==> config.mk <==
export PLATFORM = asap7
export DESIGN_NAME = ddr3_hls_gmem_fifo_ex
export DESIGN_NICKNAME = d
export VERILOG_FILES = /design/src/rtl/ddr3_hls_gmem_fifo_ex.sv
export SDC_FILE = /design/constraint.sdc
export NUM_CORES = 1
export LEC_CHECK = 0
export ABC_AREA = 1
export BUFFER_PORTS_ARGS = -buffer_cell BUFx3_ASAP7_75t_R
export CAP_MARGIN = 10
export CORE_MARGIN = 1.5
export CORE_UTILIZATION = 60
export CORNER = BC
export CTS_CLUSTER_DIAMETER = 50
export DETAILED_ROUTE_END_ITERATION = 16
export PLACE_DENSITY = 0.85
export REMOVE_ABC_BUFFERS = 1
export SLEW_MARGIN = 20
export SYNTH_ARGS = -nofsm -noshare
export SYNTH_HDL_FRONTEND = slang
export SYNTH_SLANG_ARGS = --single-unit
==> constraint.sdc <==
# times in ps, capacitances in fF
create_clock -name sclk -period 250 [get_ports sclk]
set_clock_uncertainty 5 [all_clocks]
set_input_delay 0 -clock sclk [delete_from_list [all_inputs] [get_ports sclk]]
set_output_delay 0 -clock sclk [all_outputs]
set_load 5 [all_outputs]
==> src/rtl/ddr3_hls_gmem_fifo_ex.sv <==
`default_nettype none
// ============================================================================
//  Module      : ddr3_hls_gmem_fifo_ex
//  Description : Synchronous gmem buffering FIFO with FWFT/standard read mode,
//                arbitrary depth, level thresholds, flush and sticky error flags.
//  Revision    : 1.0 - initial release
// ============================================================================
module ddr3_hls_gmem_fifo_ex #(
    parameter int DATA_BITS     = 8,
    parameter int DEPTH         = 16,
    parameter int DEPTH_BITS    = 5,
    parameter int FWFT          = 1,
    parameter int AFULL_THRESH  = 12,
    parameter int AEMPTY_THRESH = 2
) (
    input  logic                  sclk,
    input  logic                  reset,
    input  logic                  sclk_en,
    input  logic                  flush,
    input  logic                  wrreq,
    input  logic [DATA_BITS-1:0]  data,
    output logic                  full_n,
    output logic                  almost_full,
    input  logic                  rdreq,
    output logic [DATA_BITS-1:0]  q,
    output logic                  empty_n,
    output logic                  almost_empty,
    output logic [DEPTH_BITS-1:0] data_count,
    output logic                  overflow,
    output logic                  underflow
);

    localparam int c_addr_bits = (DEPTH > 1) ? $clog2(DEPTH) : 1;
    localparam logic [c_addr_bits-1:0] c_last_addr = c_addr_bits'(DEPTH - 1);
    localparam logic [DEPTH_BITS-1:0]  c_depth     = DEPTH_BITS'(DEPTH);
    localparam logic [DEPTH_BITS-1:0]  c_afull     = DEPTH_BITS'(AFULL_THRESH);
    localparam logic [DEPTH_BITS-1:0]  c_aempty    = DEPTH_BITS'(AEMPTY_THRESH);
    localparam logic [DEPTH_BITS-1:0]  c_one       = DEPTH_BITS'(1);

    logic [DATA_BITS-1:0]   r_mem [0:DEPTH-1];
    logic [c_addr_bits-1:0] r_wr_ptr, r_rd_ptr;
    logic [DEPTH_BITS-1:0]  r_count;
    logic [DATA_BITS-1:0]   r_q;
    logic                   r_empty_n, r_full_n, r_almost_full, r_almost_empty;
    logic                   r_overflow, r_underflow;

    logic                   w_push, w_pop;
    logic [c_addr_bits-1:0] w_wr_ptr_nxt, w_rd_ptr_nxt;
    logic [DEPTH_BITS-1:0]  w_count_nxt;
    logic [DATA_BITS-1:0]   w_q_nxt;

    always_comb begin
        w_push       = wrreq & r_full_n & sclk_en & ~flush;
        w_pop        = rdreq & r_empty_n & sclk_en & ~flush;
        w_wr_ptr_nxt = (r_wr_ptr == c_last_addr) ? '0 : r_wr_ptr + 1'b1;
        w_rd_ptr_nxt = (r_rd_ptr == c_last_addr) ? '0 : r_rd_ptr + 1'b1;

        w_count_nxt = r_count;
        if (flush)
            w_count_nxt = '0;
        else if (w_push && !w_pop)
            w_count_nxt = r_count + 1'b1;
        else if (w_pop && !w_push)
            w_count_nxt = r_count - 1'b1;

        // FWFT keeps q equal to the head word; the bypass covers a push that
        // lands while the queue is (or becomes) otherwise empty.
        w_q_nxt = r_q;
        if (FWFT != 0) begin
            if (w_push && (r_count == '0))
                w_q_nxt = data;
            else if (w_pop) begin
                if (r_count > c_one)
                    w_q_nxt = r_mem[w_rd_ptr_nxt];
                else if (w_push)
                    w_q_nxt = data;
            end
        end else if (w_pop) begin
            w_q_nxt = r_mem[r_rd_ptr];
        end
    end

    always_ff @(posedge sclk) begin
        if (!reset && w_push)
            r_mem[r_wr_ptr] <= data;
    end

    always_ff @(posedge sclk) begin
        if (reset) begin
            r_wr_ptr       <= '0;
            r_rd_ptr       <= '0;
            r_count        <= '0;
            r_q            <= '0;
            r_empty_n      <= 1'b0;
            r_full_n       <= 1'b1;
            r_almost_full  <= 1'b0;
            r_almost_empty <= 1'b1;
            r_overflow     <= 1'b0;
            r_underflow    <= 1'b0;
        end else begin
            r_count        <= w_count_nxt;
            r_q            <= w_q_nxt;
            r_empty_n      <= (w_count_nxt != '0);
            r_full_n       <= (w_count_nxt != c_depth);
            r_almost_full  <= (w_count_nxt >= c_afull);
            r_almost_empty <= (w_count_nxt <= c_aempty);
            if (flush) begin
                r_wr_ptr    <= '0;
                r_rd_ptr    <= '0;
                r_overflow  <= 1'b0;
                r_underflow <= 1'b0;
            end else begin
                if (w_push)
                    r_wr_ptr <= w_wr_ptr_nxt;
                if (w_pop)
                    r_rd_ptr <= w_rd_ptr_nxt;
                if (wrreq && !r_full_n && sclk_en)
                    r_overflow <= 1'b1;
                if (rdreq && !r_empty_n && sclk_en)
                    r_underflow <= 1'b1;
            end
        end
    end

    assign q            = r_q;
    assign empty_n      = r_empty_n;
    assign full_n       = r_full_n;
    assign almost_full  = r_almost_full;
    assign almost_empty = r_almost_empty;
    assign data_count   = r_count;
    assign overflow     = r_overflow;
    assign underflow    = r_underflow;

endmodule
`default_nettype wire

==> asap7_excerpts/config.mk <==
# Some lines of asap7/config.mk
# A value set with ?= is a default, which the design's own settings replace.
export DONT_USE_CELLS          = *x1p*_ASAP7* *xp*_ASAP7*
export DONT_USE_CELLS          += SDF* ICG*
export IO_PLACER_H             ?= M4
export IO_PLACER_V             ?= M5
export PLACE_DENSITY ?= 0.60
export MIN_ROUTING_LAYER       ?= M2
export MIN_CLK_ROUTING_LAYER   ?= M4
export MAX_ROUTING_LAYER       ?= M7
==> asap7_excerpts/tech.lef <==
# Some lines of asap7/lef/asap7_tech_1x_201209.lef
LAYER M2
  TYPE ROUTING ;
  DIRECTION HORIZONTAL ;
  WIDTH 0.018 ;
  PITCH 0.045 0.036 ;
END M2
LAYER M3
  TYPE ROUTING ;
  DIRECTION VERTICAL ;
  PITCH 0.036 ;
  WIDTH 0.018 ;
END M3
LAYER M4
  TYPE ROUTING ;
  DIRECTION HORIZONTAL ;
  PITCH 0.048 ;
  WIDTH 0.024 ;
END M4
LAYER M5
  TYPE ROUTING ;
  DIRECTION VERTICAL ;
  PITCH 0.048 ;
  WIDTH 0.024 ;
END M5
LAYER M6
  TYPE ROUTING ;
  DIRECTION HORIZONTAL ;
  PITCH 0.064 ;
  WIDTH 0.032 ;
END M6
LAYER M7
  TYPE ROUTING ;
  DIRECTION VERTICAL ;
  PITCH 0.064 ;
  WIDTH 0.032 ;
  TYPE ROUTING ;
  DIRECTION VERTICAL ;
END M7
# Some lines of asap7/lef/asap7sc7p5t_28_R_1x_220121a.lef
SITE asap7sc7p5t
  CLASS CORE ;
  SIZE 0.054 BY 0.270 ;
END asap7sc7p5t
==> asap7_excerpts/setRC.tcl <==
# Some lines of asap7/setRC.tcl
# Resistance in kohm and capacitance in fF, per um of wire. Final timing uses extracted values instead.
set_layer_rc -layer M2 -resistance 4.62311E-02 -capacitance 1.84542E-01
set_layer_rc -layer M3 -resistance 3.63251E-02 -capacitance 1.53955E-01
set_layer_rc -layer M4 -resistance 2.03083E-02 -capacitance 1.89434E-01
set_layer_rc -layer M5 -resistance 1.93005E-02 -capacitance 1.71593E-01
set_layer_rc -layer M6 -resistance 1.18619E-02 -capacitance 1.76146E-01
set_layer_rc -layer M7 -resistance 1.25311E-02 -capacitance 1.47030E-01
set_wire_rc -signal -resistance 3.23151E-02 -capacitance 1.73323E-01
set_wire_rc -clock -resistance 5.13971E-02 -capacitance 1.44549E-01
==> asap7_excerpts/cells.lib <==
/* An excerpt, not the whole library; the values are those that the flow read. Cells: for some kinds
   of gate, the type with the most total area after synthesis (run 1). Some cells of the worst setup
   path after synthesis (run 1) are included. Some of that path's arcs have their delay table, with
   only the index points near the path's slews and loads. Where several tables fit an arc's edges,
   the slowest sets its delay; tables that set no delay on this path are left out. Further tables
   are examples, with their first few index points only. Units and nominal conditions, the same in
   each file, are given once. Everything else is left out. */
/* asap7/lib/NLDM/asap7sc7p5t_AO_RVT_FF_nldm_211120.lib.gz */
library (asap7sc7p5t_AO_RVT_FF_nldm_211120) {
  delay_model : table_lookup;
  capacitive_load_unit (1,ff);
  leakage_power_unit : "1pW";
  time_unit : "1ps";
  voltage_unit : "1V";
  nom_temperature : 0;
  nom_voltage : 0.77;
  operating_conditions (PVT_0P77V_0C) {
    process : 1;
    temperature : 0;
    voltage : 0.77;
  }
  lu_table_template (delay_template_7x7_x1) {
    variable_1 : input_net_transition;
    variable_2 : total_output_net_capacitance;
  }
  cell (AO21x1_ASAP7_75t_R) {
    area : 0.08748;
    leakage_power () {
      value : 82.0151;
    }
    pin (Y) {
      direction : output;
      function : "(A1 * A2) + (B)";
    }
    pin (A1) {
      direction : input;
      capacitance : 0.620008;
      rise_capacitance : 0.620008;
      fall_capacitance : 0.611597;
    }
    pin (A2) {
      direction : input;
      capacitance : 0.634173;
      rise_capacitance : 0.634173;
      fall_capacitance : 0.634001;
    }
    pin (B) {
      direction : input;
      capacitance : 0.634463;
      rise_capacitance : 0.626818;
      fall_capacitance : 0.634463;
    }
  }
  cell (AOI21x1_ASAP7_75t_R) {
    area : 0.11664;
    pin (Y) {
      direction : output;
      function : "(!A1 * !B) + (!A2 * !B)";
      timing () {
        related_pin : "A2";
        timing_sense : negative_unate;
        timing_type : combinational;
        cell_rise (delay_template_7x7_x1) {
          index_1 ("5, 10, 20, 40");
          index_2 ("0.36, 0.72");
          values ( \
            "6.61904, 7.57595", \
            "7.76555, 8.77546", \
            "9.39493, 10.5845", \
            "11.7534, 13.1869" \
          );
        }
      }
    }
    pin (A1) {
      direction : input;
      capacitance : 1.23979;
      rise_capacitance : 1.22328;
      fall_capacitance : 1.23979;
    }
    pin (A2) {
      direction : input;
      capacitance : 1.08977;
      rise_capacitance : 1.08884;
      fall_capacitance : 1.08977;
    }
    pin (B) {
      direction : input;
      capacitance : 1.24162;
      rise_capacitance : 1.24162;
      fall_capacitance : 1.23913;
    }
  }
}
/* asap7/lib/NLDM/asap7sc7p5t_INVBUF_RVT_FF_nldm_220122.lib.gz */
library (asap7sc7p5t_INVBUF_RVT_FF_nldm_211120) {
  lu_table_template (delay_template_7x7_x1) {
    variable_1 : input_net_transition;
    variable_2 : total_output_net_capacitance;
  }
  cell (BUFx4f_ASAP7_75t_R) {
    area : 0.11664;
    pin (Y) {
      direction : output;
      function : "A";
      timing () {
        related_pin : "A";
        timing_sense : positive_unate;
        timing_type : combinational;
        cell_rise (delay_template_7x7_x1) {
          index_1 ("10, 20, 40, 80");
          index_2 ("11.52, 23.04, 46.08");
          values ( \
            "20.2855, 28.1012, 43.4944", \
            "22.9114, 30.6994, 46.1162", \
            "26.6022, 34.4183, 49.7349", \
            "31.3138, 39.1636, 54.6129" \
          );
        }
      }
    }
    pin (A) {
      direction : input;
      capacitance : 1.08995;
      rise_capacitance : 1.08995;
      fall_capacitance : 1.08939;
    }
  }
  cell (INVx1_ASAP7_75t_R) {
    area : 0.04374;
    leakage_power () {
      value : 32.6162;
    }
    pin (Y) {
      direction : output;
      function : "!A";
      timing () {
        related_pin : "A";
        timing_sense : negative_unate;
        timing_type : combinational;
        cell_rise (delay_template_7x7_x1) {
          index_1 ("20, 40");
          index_2 ("2.88, 5.76");
          values ( \
            "16.0743, 23.6779", \
            "21.4407, 30.6086" \
          );
        }
      }
    }
    pin (A) {
      direction : input;
      capacitance : 0.683716;
      rise_capacitance : 0.683678;
      fall_capacitance : 0.683716;
    }
  }
}
/* asap7/lib/NLDM/asap7sc7p5t_OA_RVT_FF_nldm_211120.lib.gz */
library (asap7sc7p5t_OA_RVT_FF_nldm_211120) {
  lu_table_template (delay_template_7x7_x1) {
    variable_1 : input_net_transition;
    variable_2 : total_output_net_capacitance;
  }
  cell (OAI21x1_ASAP7_75t_R) {
    area : 0.11664;
    pin (Y) {
      direction : output;
      function : "(!A1 * !A2) + (!B)";
      timing () {
        related_pin : "A2";
        timing_sense : negative_unate;
        timing_type : combinational;
        cell_rise (delay_template_7x7_x1) {
          index_1 ("10, 20");
          index_2 ("0.72, 1.44, 2.88");
          values ( \
            "8.79694, 10.7015, 14.4116", \
            "10.6223, 12.7978, 16.8088" \
          );
        }
      }
    }
    pin (A1) {
      direction : input;
      capacitance : 1.23921;
      rise_capacitance : 1.23921;
      fall_capacitance : 1.22492;
    }
    pin (A2) {
      direction : input;
      capacitance : 1.07892;
      rise_capacitance : 1.07761;
      fall_capacitance : 1.07892;
    }
    pin (B) {
      direction : input;
      capacitance : 1.37889;
      rise_capacitance : 1.37827;
      fall_capacitance : 1.37889;
    }
  }
}
/* asap7/lib/NLDM/asap7sc7p5t_SIMPLE_RVT_FF_nldm_211120.lib.gz */
library (asap7sc7p5t_SIMPLE_RVT_FF_nldm_250407) {
  lu_table_template (delay_template_7x7) {
    variable_1 : input_net_transition;
    variable_2 : total_output_net_capacitance;
  }
  cell (NAND2x1_ASAP7_75t_R) {
    area : 0.08748;
    cell_leakage_power : 73.0228;
    leakage_power () {
      value : 73.0228;
    }
    pin (Y) {
      direction : output;
      function : "(!A) + (!B)";
      timing () {
        related_pin : "B";
        timing_sense : negative_unate;
        timing_type : combinational;
        cell_rise (delay_template_7x7) {
          index_1 ("20, 40, 80");
          index_2 ("0.72, 1.44");
          values ( \
            "10.0462, 12.84", \
            "13.3297, 16.99", \
            "18.2496, 23.0692" \
          );
        }
      }
    }
    pin (A) {
      direction : input;
      capacitance : 1.07898;
      rise_capacitance : 1.07898;
      fall_capacitance : 1.04531;
    }
    pin (B) {
      direction : input;
      capacitance : 1.08055;
      rise_capacitance : 1.07894;
      fall_capacitance : 1.08055;
    }
  }
  cell (NOR2x1_ASAP7_75t_R) {
    area : 0.08748;
    cell_leakage_power : 45.8729;
    leakage_power () {
      value : 45.8729;
    }
    pin (Y) {
      direction : output;
      function : "(!A * !B)";
    }
    pin (A) {
      direction : input;
      capacitance : 1.08944;
      rise_capacitance : 1.05275;
      fall_capacitance : 1.08944;
    }
    pin (B) {
      direction : input;
      capacitance : 1.10419;
      rise_capacitance : 1.10419;
      fall_capacitance : 1.10223;
    }
  }
  cell (XNOR2x2_ASAP7_75t_R) {
    area : 0.16038;
    pin (Y) {
      direction : output;
      function : "(A * B) + (!A * !B)";
      timing () {
        related_pin : "B";
        timing_sense : negative_unate;
        timing_type : combinational;
        when : "!A";
        cell_fall (delay_template_7x7) {
          index_1 ("10, 20");
          index_2 ("5.76, 11.52, 23.04");
          values ( \
            "32.6001, 39.9901, 53.7281", \
            "34.5213, 41.9206, 55.6373" \
          );
        }
      }
    }
    pin (A) {
      direction : input;
      capacitance : 1.08224;
      rise_capacitance : 1.07583;
      fall_capacitance : 1.08224;
    }
    pin (B) {
      direction : input;
      capacitance : 1.01434;
      rise_capacitance : 1.01434;
      fall_capacitance : 0.918217;
    }
  }
}
/* asap7/lib/NLDM/asap7sc7p5t_SEQ_RVT_FF_nldm_220123.lib */
library (asap7sc7p5t_SEQ_RVT_FF_nldm_220123) {
  lu_table_template (delay_template_7x7) {
    variable_1 : input_net_transition;
    variable_2 : total_output_net_capacitance;
  }
  power_lut_template (passive_power_template_7x1) {
    variable_1 : input_transition_time;
  }
  cell (DFFHQNx1_ASAP7_75t_R) {
    area : 0.2916;
    leakage_power () {
      value : 150.698;
    }
    pin (QN) {
      direction : output;
      function : "IQN";
      timing () {
        related_pin : "CLK";
        timing_sense : non_unate;
        timing_type : rising_edge;
        cell_rise (delay_template_7x7) {
          index_1 ("5, 10, 20");
          index_2 ("1.44, 2.88, 5.76");
          values ( \
            "37.0862, 42.5329, 51.6495", \
            "38.6193, 44.0722, 53.2093", \
            "41.225, 46.6707, 55.7888" \
          );
        }
      }
    }
    pin (CLK) {
      direction : input;
      capacitance : 0.52201;
      rise_capacitance : 0.517449;
      fall_capacitance : 0.52201;
      internal_power () {
        when : "(!D * !QN)";
        fall_power (passive_power_template_7x1) {
          index_1 ("5, 10");
          values ( \
            "0.729938, 0.724046" \
          );
        }
      }
    }
    pin (D) {
      direction : input;
      capacitance : 0.62135;
      rise_capacitance : 0.62135;
      fall_capacitance : 0.619256;
    }
    ff (IQN,IQNN) {
      clocked_on : "CLK";
      next_state : "!D";
    }
  }
}
* Use of the excerpt's cells after synthesis (run 1)
Cells by type:
- DFFHQNx1 | count 155, area of all instances 45.198 sq um
- NOR2x1 | count 138, area of all instances 12.072 sq um
- AO21x1 | count 83, area of all instances 7.261 sq um
- NAND2x1 | count 74, area of all instances 6.474 sq um
- INVx1 | count 138, area of all instances 6.036 sq um
- OAI21x1 | count 51, area of all instances 5.949 sq um
- AOI21x1 | count 35, area of all instances 4.082 sq um
- XNOR2x2 | count 3, area of all instances 0.481 sq um
- BUFx4f | count 2, area of all instances 0.233 sq um
- other types (22) | count 222, area of all instances 26.375 sq um
- total | count 901, area of all instances 114.161 sq um

* Slew, load and delay along the worst setup path after synthesis (run 1)
Ideal clock, no wire load.
Start of the path: path type register to register, clock arrival at the launching flip-flop 0.0 ps
Arc by arc:
- DFFHQNx1 | pins CLK -> QN, edges rise -> rise, slew at the input 0.0 ps, fanout 5, load capacitance 4.52 fF, arc delay 46.2 ps
- NOR2x1 | pins A -> Y, edges rise -> fall, slew at the input 35.0 ps, fanout 4, load capacitance 3.34 fF, arc delay 21.9 ps
- NAND2x1 | pins B -> Y, edges fall -> rise, slew at the input 26.2 ps, fanout 1, load capacitance 1.01 fF, arc delay 12.3 ps
- XNOR2x2 | pins B -> Y, edges rise -> fall, slew at the input 13.8 ps, fanout 6, load capacitance 7.01 fF, arc delay 34.9 ps
- INVx1 | pins A -> Y, edges fall -> rise, slew at the input 22.0 ps, fanout 3, load capacitance 3.85 fF, arc delay 19.2 ps
- BUFx4f | pins A -> Y, edges rise -> rise, slew at the input 27.1 ps, fanout 10, load capacitance 12.96 fF, arc delay 25.2 ps
- OAI21x1 | pins B -> Y, edges rise -> fall, slew at the input 22.8 ps, fanout 1, load capacitance 1.08 fF, arc delay 11.1 ps
- OAI21x1 | pins A2 -> Y, edges fall -> rise, slew at the input 13.2 ps, fanout 1, load capacitance 1.08 fF, arc delay 10.4 ps
- OAI21x1 | pins A2 -> Y, edges rise -> fall, slew at the input 14.8 ps, fanout 1, load capacitance 1.09 fF, arc delay 8.5 ps
- AOI21x1 | pins A2 -> Y, edges fall -> rise, slew at the input 13.1 ps, fanout 1, load capacitance 0.62 fF, arc delay 9.0 ps
End of the path: arrival time 198.7 ps, required time 231.1 ps, slack 32.4 ps

==> metrics, run 1 <==
Flop pwr share=between 40% and 50%; Post-DRT Antenna Nets=0; Worst-path clk slew=14 ps; Core Area=186 um^2; P per Cell Area=17100 nW/um^2; vias in the first global route=7125; MaxCap Viol Count=0; Chip Width=approximately 17 um; CP arrival=between 200 and 300 ps; min Tclk post-route=232 ps; Mapped Cells=901; period utilisation layout=92.6%; Buffers on Ports=32; Unique masters post-synth=31; worst IR drop on VDD=7.15 mV; Leak Pwr=0.0864 uW; Clk pwr share=48.6%; commonest cells after routing, fill and taps aside=DFFHQNx1, INVx1, NOR2x1; xor/xnor cell area share of the yosys netlist=0.843%; hold path startpoint=data[7]; clk buf depth=2; Die ar.=282 um^2; sequential fraction of the synthesis area=between 30% and 40%; total negative setup slack=0 ps; routability cong.=0.567; Root Driver=BUFx4; share of cells above drive strength 1=around a quarter; yosys warns=1; post-CTS setup repair buffer count=0; Overall Power=2190 uW; ant diodes=0; Core Util, Final=69.2%; sw frac=22.7%; worst skew pair latency=64 ps; reg2reg start=data_count[0]; Tot GR Track Use=9.59%; via count=7722; data required time of the critical path=304 ps; First-pass DRT Iterations=4; Finished Cell Area=roughly 130 um^2; Area Overhead vs Synth=12.6%; fin worst setup slack=18.5 ps; largest net degree at the start of global routing=20; FMAX=4.32 GHz; Least-Margin Pin Slew=roughly 130 ps; Sw Pwr=498 uW; Initial Util=61.4%; Post-Syn Area=around 110 um^2; post-DP HPWL=roughly 1.5 mm; Vias/cell=6.99; clk sinks=155; pre-CTS WS=between 20 and 30 ps; Hold Crit Endpoint=r_mem[14][7]; Residual DRC=0; worst r2r dst=almost_empty; combinational power share=7.1%; commonest non-fill, non-tap cell in the layout=DFFHQNx1; worst hold path type=input pin to flop; CTS tree=done; routed wire length=2.18 mm; Reg2Reg Depth=11; Num CTS Buffers=17; CP Class=flop to flop; row cnt=50; simple-gate portion of the synthesized area=22.4%; Max FO, Critical Path=5; Pint=1700 uW; Worst R2R Setup Slack=around 18 ps; global-route wire length before repair=3.50 mm; Die Span Y=16.8 um; Fin. Hold Viols=0; Routed WL per cell=1.98 um; RSZ-0062 raised after global routing=no; # setup viols final=0; Initial DRC Count=between 100 and 150; Yosys reg bits=155; final net count=around 1000; Max-slew headroom=58.6%; placed cell area=roughly 120 um^2; status=complete, no violations; Critical Path End Type=flop; Synth Area per Inst=0.127 um^2; Pins Over Slew Limit=0; largest family of logic cells by synthesized area=compound AO/OA/AOI/OAI gates; WHS Path Cells=6; adder-cell share of the synthesized area=0%; htree depth=4; GRT overflow=0; CP startpoint kind=flop; # IOs=33; Compound-Gate Fraction of Synth Area=approximately 28%
-- Yosys cell counts (all sizes together) --
library cell	count	area, um^2
DFFHQN	155	45.2
INV	145	6.50
NOR2	144	12.9
AO21	99	8.89
NAND2	92	9.10
OAI21	51	5.95
BUF	44	4.39
OA21	42	4.29
AOI21	35	4.08
AO22	32	4.20
AOI22	15	2.19
OAI22	11	1.60
AND3	10	1.34
AND2	7	0.612
NOR3	5	0.802
NAND3	3	0.481
OR4	3	0.306
XNOR2	3	0.481
XOR2	3	0.481
AOI221	1	0.204
OA211	1	0.117
-- metal layers --
layer | GRT usage, % | routed length, um | up-vias
M3 | 19.9 | 1090 | 404
M7 | 0 | 0 | -
M6 | 0 | 2 | 0
M5 | 1.96 | 34 | 2
M4 | 2.44 | 205 | 47
M1 | - | - | 3077
M2 | 22.1 | 852 | 4192
-- flip-flops by register name, summed over array words and instances, names as in the netlist --
signal and count:
full_n 1, almost_empty 1, almost_full 1, empty_n 1
underflow 1, overflow 1, r_rd_ptr 4, data_count 5
q 8, r_wr_ptr 4, r_mem 128
-- final cells by class --
class                           instances  area (um^2)
Multi-Input combinational cell        557         58.1
Fill cell                             895         57.3
Sequential cell                       155         45.2
Timing Repair Buffer                  115         9.10
Inverter                              145         6.50
Clock buffer                           25         5.69
Tap cell                              100         2.92
Clock inverter                          7         1.08
-- critical path: stages (launching register included) --
cell and delay, ps:
DFFHQNx1 42, BUFx3 20, NOR2x1 14, NAND2x1 19, INVx1 14, OR4x1 34
NAND2x1 20, INVx1 10, AOI21x1 9, BUFx2 16, OAI21x1 6, BUFx2 15
-- cell families after synthesis --
kind of cell / count (synthesis)
AO/OA/AOI/OAI: 287
AND/OR/NAND/NOR: 264
buffers and inverters: 189
flip-flops: 155
XOR/XNOR: 6
-- how the worst max path moves through the flow --
stage                              from           end  slack (ps)
after CTS                   r_rd_ptr[0]          q[5]          21
after detailed placement    r_rd_ptr[0]          q[0]          25
after floorplan             r_rd_ptr[0]          q[0]         -20
final                     data_count[0]  almost_empty          18
after global placement      r_rd_ptr[0]          q[1]          29
after global routing        r_rd_ptr[0]          q[5]           9
-- per-stage QoR --
step | hold WS (ps) | cells
floorplan | -10.3 | 857
global placement | 13.4 | 1006
detailed placement | 13.7 | 1006
CTS | 0.213 | 1104
global route | 0.761 | 1104
finish | 0.935 | 1104
-- power groups by stage --
stage | sequential (uW) | combinational (uW) | clock [uW]
4_1_cts | 974 | 154 | 1070
2_1_floorplan | 1000 | 98.6 | 0
5_1_grt | 974 | 161 | 1090
3_3_place_gp | 1000 | 133 | 0
3_5_place_dp | 1000 | 133 | 0
6_report | 974 | 155 | 1070
-- repair_timing --
item / CTS / global route
resized for setup: 0 / 0
endpoints found under the hold margin: 77 / 0
hold buffers: 66 / 0
Note: power is estimated with default switching activity, not from simulation.
==> run 2, diff against run 1 <==
- ABC_AREA: 1 -> default
- HOLD_SLACK_MARGIN: default -> 2.0
==> run 2 against run 1 <==
Net effect:
- via count fell by 2.7%
- combinational power fell by 11%
- first-iteration DRC count rose by 35%
- sequential power rose by 2%
- largest cell class unchanged
==> metrics, run 2 <==
Unique masters post-synth=33; post-CTS setup repair buffer count=0; Initial DRC Count=between 150 and 200; Die ar.=around 270 um^2; worst skew pair latency=about 63 ps; Post-DRT Antenna Nets=0; global-route wire length before repair=3.49 mm; share of the synthesized area in the top cell type=42.6%; Max-slew headroom=77.7%; GRT overflow=0; via count=7510; Yosys reg bits=around 160; Max FO, Critical Path=8; Mapped Cells=810; max reg flops=around 130; period utilisation layout=95.6%; Area Overhead vs Synth=10.7%; worst setup path startpoint=full_n; CTS tree=done; Chip Width=roughly 16 um; clk sinks=155; ant diodes=0; Pins Over Slew Limit=0; CP startpoint kind=flop; vias in the first global route=6992; async set-reset flop share out of synthesis=0%; final net count=890; Least-Margin Pin Slew=slightly above 70 ps; Commonest cells post-synth=DFFHQNx1, AO21x1, NOR2x1; Synth Flop Type=DFFHQNx1; CP Class=flop to flop; Critical Path End Type=flop; Residual DRC=0; worst IR drop on VDD=7.21 mV; reg2reg start=full_n; Initial Util=61.8%; min Tclk post-route=239 ps; Routed WL per cell=2.24 um; First-pass DRT Iterations=4; Synth area leader=DFFHQNx1; sequential fraction of the synthesis area=42.6%; Overall Power=between 2000 and 2500 uW; Synth area leaders=DFFHQNx1, AO21x1, NOR2x1; Leak Pwr=0.0856 uW; fin worst setup slack=11.0 ps; post-DP HPWL=1.41 mm; data required time of the critical path=305 ps; commonest cells after routing, fill and taps aside=DFFHQNx1, AO21x1, NOR2x1; Vias/cell=about 7.6; routed wire length=about 2.2 mm; Root Driver=BUFx4; Core Area=171 um^2; CP arrival=294 ps; share of cells above drive strength 1=34.3%; largest net degree at the start of global routing=39; Die Span Y=16.3 um; Num CTS Buffers=17; # IOs=33; FMAX=4.18 GHz; Worst R2R Setup Slack=11 ps; Tot GR Track Use=between 10% and 20%; worst hold path type=input pin to flop; most frequent cell after synthesis=DFFHQNx1; RSZ-0062 raised after global routing=no; clk buf depth=2; Buffers on Ports=32; routability cong.=0.566; status=complete, no violations; Reg2Reg Depth=9; Post-Syn Area=106 um^2; placed cell area=around 110 um^2; Core Util, Final=68.5%; P per Cell Area=18300 nW/um^2; commonest non-fill, non-tap cell in the layout=DFFHQNx1; Worst-path clk slew=around 14 ps; MaxCap Viol Count=0; Finished Cell Area=~120 um^2; Biggest register=r_mem; Fin. Hold Viols=0; worst r2r dst=empty_n; yosys warns=1; Synth Area per Inst=around 0.13 um^2; crit path to=empty_n; # setup viols final=0; htree depth=4; pre-CTS WS=18.9 ps; row cnt=48
## run 2: cell count changes in the layout (fill, tap and decap cells not counted), sizes merged, moves of 23 or more
cell   before  now
AND2        7   59
AND3       10   67
AO22       32    0
AOI21      35    1
AO21       99  125
NAND2      92   65
INV       150   38
AO32        0   25
OR4         3   26
OAI21      51    5
NOR2      144   82
## run 2: cell families after synthesis
| group | Yosys count | share of synthesized area (%) |
|---|---|---|
| buf+inv | 102 | 8.07 |
| compound gates | 226 | 21.0 |
| xor+xnor | 7 | 1.06 |
| flops | 155 | 42.6 |
| simple gates | 320 | 27.3 |
## run 2: worst min-delay path by stage
stage | cells after the start | start | endpoint
final | 5 | data[0] | r_mem[9][0]
after global routing | 5 | data[0] | r_mem[9][0]
after CTS | 7 | flush | data_count[0]
after detailed placement | 2 | reset | empty_n
after global placement | 2 | reset | empty_n
after floorplan | 1 | reset | empty_n
## run 2: per-stage QoR
stage / setup TNS [ps] / cells / hold WS, ps
5_1_grt: 0 / 985 / 2.61
2_1_floorplan: -883 / 741 / -10.3
4_1_cts: 0 / 985 / 3.10
3_5_place_dp: 0 / 896 / 14.0
6_report: 0 / 985 / 4.28
3_3_place_gp: 0 / 896 / 13.4
## run 2: final cells by class
cell class | instances | area, um^2
inverter | 33 | 1.53
tap | 96 | 2.80
clock inverter | 5 | 0.437
multi-input combinational | 553 | 52.3
timing repair buffer | 116 | 9.49
fill | 780 | 54.1
sequential | 155 | 45.2
clock buffer | 27 | 5.67
## run 2: per-layer routing
metal / vias up / share of wire [%] / routed length, um / track usage, %
M6: 0 / 0 / 0 / 0
M2: 4009 / 35 / 765 / 22.2
M1: 2895 / - / - / -
M5: 0 / 2.0 / 43 / 2.22
M7: - / 0 / 0 / 0
M3: 545 / 51 / 1130 / 21.3
M4: 61 / 12 / 267 / 3.29
## run 2: what timing repair did
item                                    CTS  global route
hold buffers                             57             0
endpoints found under the hold margin   155             0
endpoints found under the setup margin    0             0
gates resized for setup                   0             0
## run 2: critical path, cell delays in order (launching register included)
cell and delay (ps):
DFFHQNx1 45, INVx2 10, AND4x1 41, AND3x1 32, OR4x1 16, BUFx2 13, OA21x2 19, AND4x1 29
AOI21x1 10, BUFx2 15
## run 2: report_power, final
part           total (uW)  switching, uW  internal (uW)
logic                 138           65.5           72.8
clock network        1020            374            650
registers             990           17.6            972
total                2150            457           1690
==> run 3, diff against run 2 <==
- CORE_UTILIZATION: 60 -> 56
- PLACE_DENSITY: 0.85 -> 0.83
- clock period: 250 -> 200 ps (I/O delays scaled with it)
==> run 3 against run 2 <==
Net effect:
- the run now ends with negative setup slack unresolved
- via count is 10% higher
- cell count is 6.6% higher
- combinational power is 38% higher
- non-clock buffer count is 57 higher
- worst hold slack worse by 2.8 ps
- clock power is 16% higher
- fmax is 11% higher
- total power is 21% higher
- setup slack worse by 27 ps
- register-to-register slack worse by 27 ps
- die area is 5.8% higher
- first-iteration DRC count is 4.6% higher
- highest routed layer is now M6
==> metrics, run 3 (synthesized netlist as in run 2, its figures left out) <==
Overall Power=about 2600 uW; routed wire length=roughly 2.6 mm; reg2reg start=full_n; RSZ-0062 raised after global routing=yes; Initial Util=between 50% and 60%; M4 layer usage reported by global route=2.95%; Pint=1970 uW; failing checks=negative setup slack; M4 routed WL=375 um; CP startpoint kind=flop; Buffers & Inverters on Critical Path=3; Inst Count DP=938; Max FO, Critical Path=8; Leak Pwr=~0.1 uW; Buffers on Ports=32; ant diodes=0; vias in the first global route=about 7400; GRT overflow=0; crit-path cells=INVx2, AND4x2, BUFx6f, NAND2x2, OR4x1, BUFx6f, NAND2x1, OA21x2; global-route wire length before repair=3.85 mm; final net count=between 900 and 1000; max reg flops=128; clk sinks=155; period utilisation layout=108%; critical path's largest stage delay=44 ps; cell count along the critical path=8; row cnt=50; M3 usage in global routing=23.4%; Area Overhead vs Synth=21.6%; Flop pwr share=between 40% and 50%; Residual DRC=0; length of routed wiring on M2=823 um; Chip Width=16.8 um; commonest non-fill, non-tap cell in the layout=DFFHQNx1; Least-Margin Pin Slew=59.8 ps; worst hold path type=input pin to flop; Die Span Y=16.8 um; htree depth=4; routability cong.=0.591; Core Area=185 um^2; fin worst setup slack=-16.0 ps; Biggest register=r_mem; FMAX=4.63 GHz; Reg2Reg Depth=8; Worst path top cell family by delay=simple AND/OR/NAND/NOR gates; Fin. Hold Viols=0; Root Driver=BUFx4; Clk pwr share=between 40% and 50%; slowest CP cell=DFFHQNx1; GRT busiest layer=M3; P per Cell Area=around 20000 nW/um^2; Max-slew headroom=about four fifths; commonest cells after routing, fill and taps aside=DFFHQNx1, AO21x1, BUFx3; Sw Pwr=640 uW; Routed WL per cell=roughly 2.5 um; WL M3=roughly 1.4 mm; worst IR drop on VDD=between 10 and 15 mV; WHS Path Cells=5; # setup viols final=132; worst setup path startpoint=full_n; worst skew pair latency=between 60 and 70 ps; Vias/cell=7.87; Top cell by count, worst path=BUFx6f; via count=8265; CP Class=flop to flop; post-route insts no fill=1050; Post-DRT Antenna Nets=0; Initial DRC Count=slightly above 200; First-pass DRT Iterations=4; sw frac=roughly a quarter; clk buf depth=2; CP arrival=roughly 270 ps; data required time of the critical path=250 ps; Num CTS Buffers=17; Die ar.=281 um^2; MaxCap Viol Count=0; combinational power share=7.3%; share of cells above drive strength 1=between 40 and 50%; # IOs=33; min Tclk post-route=216 ps; Pins Over Slew Limit=0; Critical Path End Type=flop; status=finished with violations; Worst-path clk slew=16 ps; routing usage on M2=a little under a quarter; Tot GR Track Use=10.8%; post-DP HPWL=approximately 1.5 mm; hold path startpoint=data[7]; CTS tree=done; largest net degree at the start of global routing=24
run 3: layer usage:
metal / share of wire [%] / vias up
M2: 31 / 4407
M7: 0 / -
M4: 14 / 86
M5: 2.8 / 6
M3: 52 / 745
M1: - / 3021
M6: 0.23 / 0
run 3: path summary, 6_finish.rpt:
| check | endpoint | slack (ps) |
|---|---|---|
| setup / recovery | r_mem[5][6] | -16 |
| hold / removal | r_mem[9][7] | 1 |
| setup reg to reg | r_mem[5][6] | -16 |
| hold reg to reg | r_mem[3][3] | 40 |
run 3: layout make-up:
cell class / count / area (um^2)
Multi-Input combinational cell: 557 / 56.5
Fill cell: 757 / 56.2
Sequential cell: 155 / 45.2
Timing Repair Buffer: 173 / 17.0
Clock buffer: 20 / 4.27
Tap cell: 100 / 2.92
Inverter: 33 / 1.55
Clock inverter: 12 / 1.44
run 3: through the flow:
step / hold WS, ps / worst slack (ps) / util, % / setup TNS [ps] / area [um^2]
2_1_floorplan: -10.3 / -158 / - / -5267 / 99.0
3_3_place_gp: 11.8 / -14.2 / 60.2 / -783 / 111
3_5_place_dp: 12.5 / -15.7 / 60.2 / -1013 / 111
4_1_cts: 2.17 / -11.1 / 67.5 / -748 / 125
5_1_grt: 1.70 / -18.5 / 69.6 / -1777 / 129
6_report: 1.49 / -16.0 / 69.6 / -1318 / 129
run 3: power groups by stage:
stage	Clock, uW	Combinational, uW	Sequential, uW
2_1_floorplan	0	105	1270
3_3_place_gp	0	152	1270
3_5_place_dp	0	154	1270
4_1_cts	1170	179	1240
5_1_grt	1210	197	1240
6_report	1180	191	1240
run 3: worst register-to-register path: stages (launching register included):
cell      delay [ps]
DFFHQNx1          44
INVx2             10
AND4x2            32
BUFx6f            17
NAND2x2            8
OR4x1             34
BUFx6f            21
NAND2x1           20
OA21x2            16
run 3: repair_timing:
| action | 4_1_cts | 5_1_grt |
|---|---|---|
| endpoints found under the hold margin | 155 | 4 |
| pin swaps | 14 | 13 |
| resized for setup | 55 | 57 |
| setup endpoints to repair | 132 | 142 |
| setup buffers | 4 | 5 |
| hold buffers | 52 | 2 |
| gates cloned | 13 | 4 |
